--- src/rtl/aes_round_ctrl.sv ---
// aes_round_ctrl: sequences the iterative AES round datapath one transform per cycle
// and handshakes round keys with the key schedule.
module aes_round_ctrl #(
    parameter int NUM_ROUNDS = 10
) (
    input  logic       clk,
    input  logic       n_rst,
    input  logic       i_start,
    input  logic       i_key_ready,
    output logic       o_busy,
    output logic       o_done,
    output logic       o_load,
    output logic [1:0] o_op,
    output logic       o_state_we,
    output logic [3:0] o_round,
    output logic       o_key_req
);
    localparam logic [2:0] IDLE  = 3'd0;
    localparam logic [2:0] LOAD  = 3'd1;
    localparam logic [2:0] ARK   = 3'd2;
    localparam logic [2:0] SUB   = 3'd3;
    localparam logic [2:0] SHIFT = 3'd4;
    localparam logic [2:0] MIX   = 3'd5;
    localparam logic [2:0] DONE  = 3'd6;
    localparam logic [3:0] LAST  = 4'(NUM_ROUNDS);

    logic [2:0] state, next;
    logic [3:0] round;
    logic       last;

    assign last = round == LAST;

    always_comb begin
        next = IDLE;
        case (state)
            IDLE:    next = i_start ? LOAD : IDLE;
            LOAD:    next = ARK;
            SUB:     next = SHIFT;
            SHIFT:   next = last ? ARK : MIX;
            MIX:     next = ARK;
            ARK:     next = !i_key_ready ? ARK : last ? DONE : SUB;
            default: next = IDLE;
        endcase
    end

    // Counter clears whenever the FSM lands in IDLE, so illegal states also restart it.
    always_ff @(posedge clk or negedge n_rst) begin
        if (!n_rst) begin
            state <= IDLE;
            round <= 4'd0;
        end else begin
            state <= next;
            if (next == IDLE || state == LOAD)
                round <= 4'd0;
            else if (state == ARK && i_key_ready && !last)
                round <= round + 4'd1;
        end
    end

    assign o_busy     = state != IDLE;
    assign o_done     = state == DONE;
    assign o_load     = state == LOAD;
    assign o_op       = state == SHIFT ? 2'd1 : state == MIX ? 2'd2 : state == ARK ? 2'd3 : 2'd0;
    assign o_state_we = (state == LOAD) || (state == SUB) || (state == SHIFT) || (state == MIX) ||
                        (state == ARK && i_key_ready);
    assign o_round    = round;
    assign o_key_req  = state == ARK;
endmodule

--- config.mk ---
export PLATFORM = asap7
export DESIGN_NAME = aes_round_ctrl
export DESIGN_NICKNAME = d
export VERILOG_FILES = /design/src/rtl/aes_round_ctrl.sv
export SDC_FILE = /design/constraint.sdc
export NUM_CORES = 1
export LEC_CHECK = 0
export ABC_AREA = 1
export ABC_CLOCK_PERIOD_IN_PS = 330
export BUFFER_PORTS_ARGS = -buffer_cell BUFx2_ASAP7_75t_R
export CAP_MARGIN = 20
export CELL_PAD_IN_SITES_DETAIL_PLACEMENT = 1
export CELL_PAD_IN_SITES_GLOBAL_PLACEMENT = 1
export CORE_ASPECT_RATIO = 0.8
export CORE_MARGIN = 2.5
export CORE_UTILIZATION = 36
export CORNER = WC
export CTS_BUF_LIST = BUFx16f_ASAP7_75t_R
export CTS_CLUSTER_SIZE = 8
export DETAILED_ROUTE_END_ITERATION = 8
export PLACE_DENSITY_LB_ADDON = 0.15
export SYNTH_ARGS = -nofsm -noshare
export SYNTH_HDL_FRONTEND = slang
export SYNTH_SLANG_ARGS = --single-unit
--- constraint.sdc ---
# times in ps, capacitances in fF
create_clock -name clk -period 330 [get_ports clk]
set_clock_uncertainty 5 [all_clocks]
set_input_delay 66 -clock clk [delete_from_list [all_inputs] [get_ports clk]]
set_output_delay 66 -clock clk [all_outputs]
set_load 1 [all_outputs]
==> results.tsv, run 1 <==
stage	metric	value	unit
synth	ys_types	23	
placement	placed_area	11.1	sq um
synth	yosysTopAreaCell	DFFASRHQNx1	
placement	dp_slack	-35.3	ps
global_route	grt_pass1_vias	711	
final_layout	areaGrowthSynthToFinish	62.2	%
placement	io_buffers	14	
power_and_ir_drop	p_clk_share	26.8	%
power_and_ir_drop	p_leak	0.170	uW
hold_path	hold_path.class	input port to asynchronous set/reset pin	
sta	max_slew_margin	70.1	%
die	die_w	10.3	um
setup_path	r2r_cells	7	
power_and_ir_drop	p_seq_share	12.3	%
synth	synth_top_area_share	33.2	%
route	wl_m3	116	um
setup_path	crit_required	259	ps
final_layout	drive_gt1_share	54.4	%
sta	fin_hold_ws	14.0	ps
route	firstDrtPassIters	2	
route	wl_m2	89	um
synth	ys_seq_area_share	33.2	%
final_layout	final_cell_area	13.0	sq um
sta	setup_viol	13	
power_and_ir_drop	p_sw	89.4	uW
setup_path	critPathKind	flip-flop to output pin	
setup_path	cp.arrival	317	ps
synth	ys_warn_count	1	
die	ios	15	
setup_path	path_common_cell	BUFx3	
setup_path	worst-path-buf-inv	3	
synth	syn_area	7.99	sq um
cts	ctsHoldBuffers	0	
route	wl_per_cell	1.80	um
route	wl_m4	17	um
setup_path	cp_cell_sequence	INVx2 > BUFx3 > AO221x1 > BUFx3	
setup_path	critical_path.top_delay_family	flip-flops	
setup_path	cp.depth	4	
cts	cts_tree	built	
power_and_ir_drop	vdd.ir_drop.worst	7.96	mV
global_route	overflow	0	
route	wl	236	um
die	die_h	9.21	um
status	violations	negative setup slack	
cts	htree_levels	1	
cts	worstSkewPairLatency	48	ps
setup_path	slowest_stage	DFFASRHQNx1	
synth	synth_commonest_cells	INVx1, NOR2x1, DFFASRHQNx1	
sta	fin_crit_sh	118	%
die	die-area	94.6	sq um
setup_path	critical-path-max-stage-delay	116	ps
sta	fin_ws	-58.2	ps
power_and_ir_drop	power.internal	143	uW
cts	clk_pin_slew	11	ps
route	num_vias	679	
sta	hold_viol	0	
final_layout	finalNetCount	108	
setup_path	start_kind	flip-flop	
sta	report.final.slew_viol_count	0	
synth	synth.top_cells.by_area	DFFASRHQNx1, NOR2x1, XOR2x2	
die	start_util	40.8	%
sta	period_minus_slack	388	ps
route	vias_per_cell	5.18	
placement	place.gp.congestion	0.471	
global_route	grt.total_usage	3.11	%
route	ant_nets	0	
global_route	grt_max_degree	8	
cts	cts-root-buf	BUFx16f	
cts	clock_sinks	7	
final_layout	diodes	0	
die	core	19.6	sq um
route	drc	0	
route	drt_iter0_markers	16	
synth	async_flop_share	100	%
setup_path	endpoint_kind	output pin	
sta	fmax	2580	MHz
status	status	finished, violations left	
synth	syn_avg_cell_area	0.133	sq um
synth	synthCells	60	
cts	cts_made_buffers	3	
sta	grt_setup_unrepaired	yes	
synth	synth_ff_type	DFFASRHQNx1	
power_and_ir_drop	power_frac_comb	60.9	%
synth	ys_ff_latch	7	
global_route	grt_pass1_wl	369	um
die	rows	14	
cts	cts_max_path_buffers	2	
placement	dpl.hpwl	173	um
setup_path	worstPathMaxFanout	4	
power_and_ir_drop	power_density	18000	mW/mm^2
flow_run	cap_violations	0	
power_and_ir_drop	swShare	38.4	%
sta	worstMarginPinSlew	95.7	ps
-- final cells by class --
class / count / area (sq um)
Fill cell: 166 / 6.63
Multi-Input combinational cell: 39 / 4.52
Timing Repair Buffer: 34 / 2.97
Sequential cell: 7 / 2.65
Clock buffer: 3 / 0.962
Tap cell: 28 / 0.816
Inverter: 12 / 0.671
Tie cell: 7 / 0.306
Clock inverter: 1 / 0.0583
-- registers in the layout, summed over array words and instances (netlist names) --
name	flops
state	3
o_round	4
-- worst paths after layout --
check | from | to | slack, ps
hold reg to reg | o_round[3]$_DFFE_PN0P_ | state[2]$_DFF_PN0_ | 137
setup reg to reg | state[0]$_DFF_PN0_ | o_round[1]$_DFFE_PN0P_ | -54
min in group clk | i_start | state[0]$_DFF_PN0_ | 94
max in group asynchronous | n_rst | state[2]$_DFF_PN0_ | 292
hold / removal | n_rst | state[0]$_DFF_PN0_ | 14
setup / recovery | state[0]$_DFF_PN0_ | o_state_we | -58
-- logic make-up after synthesis --
group	Yosys count	share of synthesized area, %
simple gates	26	35.0
xor+xnor	3	6.02
other cells	1	0.547
flops	7	33.2
compound gates	10	14.1
buf+inv	13	11.1
-- metal layers --
layer	GRT usage, %	share of wire (%)
M5	1.23	5.5
M4	1.57	7.2
M2	5.83	38
M7	0	0
M3	6.43	49
M6	0	0
-- layout by cell type, fill, tap and decap left out --
master / Yosys / routed
AO21x1: 2 / 2
NAND3x1: 1 / 1
XOR2x2: 3 / 3
NOR2x2: 1 / 1
DFFASRHQNx1: 7 / 7
INVx1: 8 / 7
AND3x1: 5 / 5
NOR3x2: 1 / 1
INVx2: 3 / 4
OR3x1: 1 / 1
AND2x2: 2 / 2
NOR2x1: 8 / 8
BUFx16f: 0 / 3
NAND2x2: 2 / 4
AOI21x1: 3 / 3
OR2x2: 1 / 1
BUFx2: 0 / 16
INVx5: 1 / 1
BUFx6f: 0 / 4
OAI21x1: 3 / 3
BUFx3: 0 / 14
TIEHIx1: 1 / 7
NOR3x1: 1 / 1
OA21x2: 1 / 1
AO221x1: 1 / 1
INVx4: 0 / 1
NAND2x1: 3 / 1
-- repair_timing --
action                     4_1_cts  5_1_grt
pin swaps                        3        2
setup buffers                    5        1
resized for setup               14        6
setup endpoints to repair       11       13
-- stage by stage --
stage          utilization [%]  setup TNS [ps]  cells  power [uW]
6_report                  66.1            -547    131         233
2_1_floorplan                -           -54.0     66         107
5_1_grt                   66.1            -656    131         240
3_5_place_dp              56.5            -230    122         144
3_3_place_gp              56.5            -191    122         143
4_1_cts                   65.6            -591    131         229
-- power groups by stage --
stage | sequential, uW | combinational (uW) | clock [uW]
after floorplan | 29.9 | 76.8 | 0
after global placement | 28.4 | 115 | 0
after detailed placement | 28.7 | 116 | 0
after CTS | 28.6 | 138 | 62.2
after global routing | 29.0 | 148 | 63.3
final | 28.6 | 142 | 62.4
Note: power is estimated with default switching activity, not from simulation.
==> inputs of run 2 (changes only) <==
--- a/config.mk
+++ b/config.mk
@@ -6,19 +6,20 @@
 export NUM_CORES = 1
 export LEC_CHECK = 0
 export ABC_AREA = 1
-export ABC_CLOCK_PERIOD_IN_PS = 330
+export ABC_CLOCK_PERIOD_IN_PS = 345
 export BUFFER_PORTS_ARGS = -buffer_cell BUFx2_ASAP7_75t_R
 export CAP_MARGIN = 20
 export CELL_PAD_IN_SITES_DETAIL_PLACEMENT = 1
 export CELL_PAD_IN_SITES_GLOBAL_PLACEMENT = 1
 export CORE_ASPECT_RATIO = 0.8
 export CORE_MARGIN = 2.5
-export CORE_UTILIZATION = 36
+export CORE_UTILIZATION = 29
 export CORNER = WC
 export CTS_BUF_LIST = BUFx16f_ASAP7_75t_R
 export CTS_CLUSTER_SIZE = 8
 export DETAILED_ROUTE_END_ITERATION = 8
 export PLACE_DENSITY_LB_ADDON = 0.15
+export RECOVER_POWER = 25
 export SYNTH_ARGS = -nofsm -noshare
 export SYNTH_HDL_FRONTEND = slang
 export SYNTH_SLANG_ARGS = --single-unit
==> constraint.sdc (replaced) <==
# times in ps, capacitances in fF
create_clock -name clk -period 345 [get_ports clk]
set_clock_uncertainty 5 [all_clocks]
set_input_delay 69 -clock clk [delete_from_list [all_inputs] [get_ports clk]]
set_output_delay 69 -clock clk [all_outputs]
set_load 1 [all_outputs]
==> run 2 against run 1 <==
  * The flow still finishes with violations (negative setup slack)
  * Sequential share of layout area up 0.069 points
  * Clock power down 7.5%
  * Critical endpoint unchanged
  * Combinational power down 7%
  * Global-route usage down 0.76 points
  * Die area up 11%
  * Non-clock buffer count down 1
  * First-iteration DRC count down 100%
  * Sequential power down 7%
  * Design area down 0.34%
  * Critical path type unchanged
  * Largest cell class unchanged
  * Critical path depth unchanged
  * Power down 7.2%
  * Hold slack better by 2.9 ps
==> results.tsv, run 2 (synthesized netlist as in run 1, its figures left out) <==
stage	metric	value	unit	change
power_and_ir_drop	vdd.ir_drop.worst	7.46	mV	was 7.96 mV
sta	hold_viol	0		unchanged
final_layout	drive_gt1_share	51.0	%	was 54.4%
die	start_util	32.0	%	was 40.8%
placement	place.gp.congestion	0.464		was 0.471
global_route	grt_max_degree	8		unchanged
cts	htree_levels	1		unchanged
route	ant_nets	0		unchanged
power_and_ir_drop	swShare	36.5	%	was 38.4%
power_and_ir_drop	power_frac_comb	60.9	%	about the same
placement	dp_slack	-19.5	ps	was -35.3 ps
final_layout	fin_util	51.8	%	was 66.1%
sta	report.final.slew_viol_count	0		unchanged
sta	period_minus_slack	384	ps	
final_layout	layout_common_cells	BUFx2, INVx1, NOR2x1		was BUFx2, BUFx3, NOR2x1
die	rows	16		was 14
placement	dpl.hpwl	164	um	was 173 um
sta	grt_setup_unrepaired	yes		unchanged
cts	cts-root-buf	BUFx16f		unchanged
status	violations	negative setup slack		unchanged
route	wl_m3	94	um	was 116 um
placement	io_buffers	14		unchanged
route	wl_m2	68	um	was 89 um
cts	cts_tree	built		unchanged
sta	fin_ws	-39.3	ps	was -58.2 ps
sta	setup_viol	11		was 13
die	core	25.0	sq um	was 19.6 sq um
power_and_ir_drop	p_seq_share	12.4	%	was 12.3%
route	firstDrtPassIters	1		was 2
power_and_ir_drop	p_clk_share	26.7	%	was 26.8%
route	wl	188	um	was 236 um
setup_path	crit_required	271	ps	was 259 ps
global_route	grt.total_usage	2.35	%	was 3.11%
global_route	overflow	0		unchanged
die	die-area	105	sq um	was 94.6 sq um
power_and_ir_drop	power.internal	137	uW	was 143 uW
route	num_vias	638		was 679
die	die_h	9.69	um	was 9.21 um
route	vias_per_cell	4.76		was 5.18
flow_run	cap_violations	0		unchanged
setup_path	endpoint_kind	output pin		unchanged
sta	fin_crit_sh	111	%	
cts	cts_made_buffers	3		unchanged
power_and_ir_drop	p_sw	78.9	uW	was 89.4 uW
final_layout	largest_register_ffs	4		unchanged
cts	cts_max_path_buffers	2		unchanged
cts	worstSkewPairLatency	47	ps	was 48 ps
final_layout	areaGrowthSynthToFinish	61.7	%	was 62.2%
route	wl_per_cell	1.40	um	was 1.80 um
hold_path	hold_path.class	input port to asynchronous set/reset pin		unchanged
final_layout	finalNetCount	107		was 108
sta	worstMarginPinSlew	86.3	ps	was 95.7 ps
setup_path	worstPathMaxFanout	5		was 4
cts	clk_pin_slew	10	ps	was 11 ps
die	ios	15		unchanged
sta	max_slew_margin	73.0	%	was 70.1%
sta	fmax	2600	MHz	
setup_path	critPathKind	flip-flop to output pin		unchanged
power_and_ir_drop	p_leak	0.164	uW	was 0.170 uW
global_route	grt_pass1_vias	677		was 711
status	status	finished, violations left		unchanged
route	drc	0		unchanged
setup_path	cp.arrival	310	ps	was 317 ps
cts	ctsHoldBuffers	0		unchanged
global_route	grt_pass1_wl	326	um	was 369 um
power_and_ir_drop	power_density	16700	mW/mm^2	was 18,000 mW/mm^2
route	drt_iter0_markers	0		was 16
setup_path	start_kind	flip-flop		unchanged
final_layout	final_common_cell	BUFx2		unchanged
die	die_w	10.9	um	was 10.3 um
cts	clock_sinks	7		unchanged
route	wl_m4	17	um	unchanged
final_layout	diodes	0		unchanged
==> run 2: cell types whose count changed in the layout (fill, tap and decap cells not counted), sizes merged <==
cell  delta
BUF      -1
==> run 2: what timing repair did <==
item | 4_1_cts | 5_1_grt
gates resized for setup | 8 | 3
setup buffers | 2 | 2
setup endpoints to repair | 11 | 13
hold endpoints to repair | 0 | 0
pin swaps | 3 | 6
==> run 2: power groups by stage <==
stage                     registers [uW]  logic (uW)  clock network [uW]
after floorplan                     28.6        73.4                   0
after global placement              26.8         113                   0
after detailed placement            26.9         113                   0
after CTS                           26.7         124                58.0
after global routing                27.1         139                59.2
final                               26.7         132                57.7
==> run 2: critical path: stages, from the launching register on <==
cell and delay (ps):
DFFASRHQNx1 117, NAND2x2 41, NOR2x2 28, AO221x1 47, BUFx3 30
==> run 2: layout make-up <==
type	count	area, sq um
well taps	32	0.933
clock inverters	1	0.0437
flip-flops and latches	7	2.65
fillers	178	12.0
multi-input cells	39	4.46
tie cells	7	0.306
inverters	12	0.627
repair buffers	33	2.93
clock buffers	3	0.962
==> run 2: per-stage QoR <==
step           area [sq um]  total power (uW)  setup TNS [ps]  instances  hold slack, ps
6_report               12.9               216            -319        134            16.8
5_1_grt                12.9               225            -433        134            18.0
4_1_cts                12.6               209            -366        132            17.3
3_5_place_dp           11.3               140           -75.7        126            65.7
3_3_place_gp           11.3               140           -55.3        126            65.2
2_1_floorplan          8.31               102          -0.370         66            35.8
==> run 2: path summary, 6_finish.rpt <==
path	start	to	slack (ps)	cells past startpoint
hold reg to reg	o_round[2]$_DFFE_PN0P_	o_round[2]$_DFFE_PN0P_	138	3
setup / recovery	state[0]$_DFF_PN0_	o_state_we	-39	4
max in group asynchronous	n_rst	state[0]$_DFF_PN0_	305	1
min in group clk	i_key_ready	o_round[1]$_DFFE_PN0P_	105	4
hold / removal	n_rst	o_round[0]$_DFFE_PN0P_	17	1
setup reg to reg	state[0]$_DFF_PN0_	o_round[3]$_DFFE_PN0P_	-34	8
==> run 2: per-layer routing <==
metal	GRT usage, %	part of all wire (%)	vias to the layer above
M1	-	-	262
M7	0	0	-
M4	1.30	9.0	16
M3	4.64	50	26
M6	0	0	0
M5	0.759	4.8	0
M2	4.73	36	334
==> inputs of run 3 (changes only) <==
--- a/config.mk
+++ b/config.mk
@@ -13,7 +13,7 @@
 export CELL_PAD_IN_SITES_GLOBAL_PLACEMENT = 1
 export CORE_ASPECT_RATIO = 0.8
 export CORE_MARGIN = 2.5
-export CORE_UTILIZATION = 29
+export CORE_UTILIZATION = 36
 export CORNER = WC
 export CTS_BUF_LIST = BUFx16f_ASAP7_75t_R
 export CTS_CLUSTER_SIZE = 8
==> run 3 against run 2 <==
  * The flow still finishes with violations (negative setup slack)
  * Die area decreased by 10%
  * Critical path depth unchanged
  * Cell count increased by 1.5%
  * Utilization increased by 16 points
  * Sequential share of layout area decreased by 0.67 points
  * Non-clock buffer count increased by 6
  * Sequential power about the same
  * Register-to-register slack about the same
  * Highest routed layer unchanged
==> results.tsv, run 3 (synthesized netlist as in run 1, its figures left out) <==
stage	metric	value	unit	change
final_layout	drive_gt1_share	55.6	%	was 51.0%
global_route	use_m3	5.60	%	was 4.64%
cts	cts_tree	built		unchanged
die	rows	14		was 16
global_route	grt_max_degree	8		unchanged
die	die_h	9.21	um	was 9.69 um
sta	hold_viol	0		unchanged
setup_path	cp.arrival	315	ps	was 310 ps
global_route	grt_use_m2	5.27	%	was 4.73%
placement	io_buffers	14		unchanged
route	num_vias	692		was 638
cts	worstSkewPairLatency	48	ps	was 47 ps
global_route	grt.total_usage	3.02	%	was 2.35%
sta	setup_viol	11		unchanged
status	violations	negative setup slack		unchanged
global_route	overflow	0		unchanged
final_layout	final_cell_area	13.4	sq um	was 12.9 sq um
cts	clk_pin_slew	10	ps	about the same
final_layout	largest_register_ffs	4		unchanged
cts	cts-root-buf	BUFx16f		unchanged
final_layout	fin_util	68.2	%	was 51.8%
sta	fmax	2570	MHz	was 2600 MHz
sta	max_slew_margin	71.4	%	was 73.0%
power_and_ir_drop	p_leak	0.173	uW	was 0.164 uW
setup_path	crit_required	271	ps	about the same
placement	place.gp.congestion	0.475		was 0.464
global_route	grt.busiest_layer	M3		was M2
sta	period_minus_slack	389	ps	was 384 ps
cts	htree_levels	1		unchanged
sta	worstMarginPinSlew	91.6	ps	was 86.3 ps
die	core	19.6	sq um	was 25.0 sq um
route	wl	252	um	was 188 um
flow_run	cap_violations	0		unchanged
final_layout	final_common_cell	BUFx2		unchanged
hold_path	hold_path.class	input port to asynchronous set/reset pin		unchanged
sta	report.final.slew_viol_count	0		unchanged
cts	clock_sinks	7		unchanged
final_layout	layout_common_cells	BUFx2, BUFx3, INVx1		was BUFx2, INVx1, NOR2x1
route	wl_per_cell	1.85	um	was 1.40 um
cts	ctsHoldBuffers	0		unchanged
power_and_ir_drop	power_density	17300	mW/mm^2	was 16,700 mW/mm^2
global_route	use_m4	1.82	%	was 1.30%
route	ant_nets	0		unchanged
route	firstDrtPassIters	4		was 1
global_route	grt_pass1_vias	704		was 677
sta	grt_setup_unrepaired	yes		unchanged
setup_path	critPathKind	flip-flop to output pin		unchanged
setup_path	start_kind	flip-flop		unchanged
die	die_w	10.3	um	was 10.9 um
final_layout	diodes	0		unchanged
route	drt_iter0_markers	4		was 0
status	status	finished, violations left		unchanged
route	drc	0		unchanged
setup_path	endpoint_kind	output pin		unchanged
die	die-area	94.6	sq um	was 105 sq um
sta	fin_ws	-44.1	ps	was -39.3 ps
setup_path	r2r_slack	-35	ps	was -34 ps
placement	placed_area	11.1	sq um	was 11.3 sq um
final_layout	areaGrowthSynthToFinish	67.2	%	was 61.7%
sta	fin_crit_sh	113	%	was 111%
power_and_ir_drop	vdd.ir_drop.worst	6.89	mV	was 7.46 mV
cts	cts_max_path_buffers	2		unchanged
global_route	grt_pass1_wl	350	um	was 326 um
cts	cts_made_buffers	3		unchanged
die	start_util	40.8	%	was 32.0%
route	vias_per_cell	5.09		was 4.76
setup_path	worstPathMaxFanout	5		unchanged
die	ios	15		unchanged
final_layout	finalNetCount	113		was 107
placement	dpl.hpwl	172	um	was 164 um
==> run 3: cell types whose count changed in the layout (fill, tap and decap cells not counted), sizes merged <==
cell  change
BUF       +6
==> run 3: cell type report <==
class / count / area [sq um]
fillers: 160 / 6.24
multi-input cells: 39 / 4.58
repair buffers: 39 / 3.35
flip-flops and latches: 7 / 2.65
clock buffers: 3 / 0.962
well taps: 28 / 0.816
inverters: 12 / 0.642
tie cells: 7 / 0.306
clock inverters: 1 / 0.0437
==> run 3: routing by layer <==
| layer | up-vias | wire (um) |
|---|---|---|
| M7 | - | 0 |
| M6 | 0 | 0 |
| M5 | 0 | 20 |
| M4 | 17 | 22 |
| M3 | 29 | 117 |
| M2 | 372 | 91 |
| M1 | 274 | - |
==> run 3: final timing paths <==
kind | startpoint | cells past startpoint | endpoint
worst max register to register | state[0]$_DFF_PN0_ | 7 | o_round[3]$_DFFE_PN0P_
min in group clk | i_key_ready | 4 | o_round[1]$_DFFE_PN0P_
worst min-delay path | n_rst | 1 | o_round[2]$_DFFE_PN0P_
max in group asynchronous | n_rst | 1 | state[2]$_DFF_PN0_
worst min register to register | o_round[2]$_DFFE_PN0P_ | 3 | o_round[2]$_DFFE_PN0P_
worst max-delay path | state[0]$_DFF_PN0_ | 4 | o_state_we
==> run 3: through the flow <==
step / std cells / TNS, ps / power, uW / hold slack, ps / worst slack (ps)
after global routing: 136 / -468 / 240 / 17.1 / -51.7
after floorplan: 66 / -0.370 / 102 / 35.8 / -0.370
after CTS: 131 / -344 / 216 / 15.8 / -43.0
final: 136 / -355 / 231 / 16.9 / -44.1
after detailed placement: 122 / -111 / 140 / 64.9 / -25.3
after global placement: 122 / -49.3 / 138 / 64.5 / -11.1
==> run 3: power by group <==
part | internal, uW | switching, uW | leakage [uW]
Sequential | 21.5 | 5.38 | 0.0139
Clock | 47.2 | 10.9 | 0.0216
Combinational | 74.3 | 71.4 | 0.138
==> run 3: critical path, cell delays in order (launching register included) <==
cell and delay [ps]:
DFFASRHQNx1 119, NAND2x2 42, NOR2x2 29, AO221x1 47
BUFx3 29
==> run 3: timing repair <==
item | in CTS | in global routing
setup buffers | 5 | 5
endpoints found under the hold margin | 0 | 0
endpoints found under the setup margin | 11 | 12
resized for setup | 11 | 7
pin swaps | 4 | 4
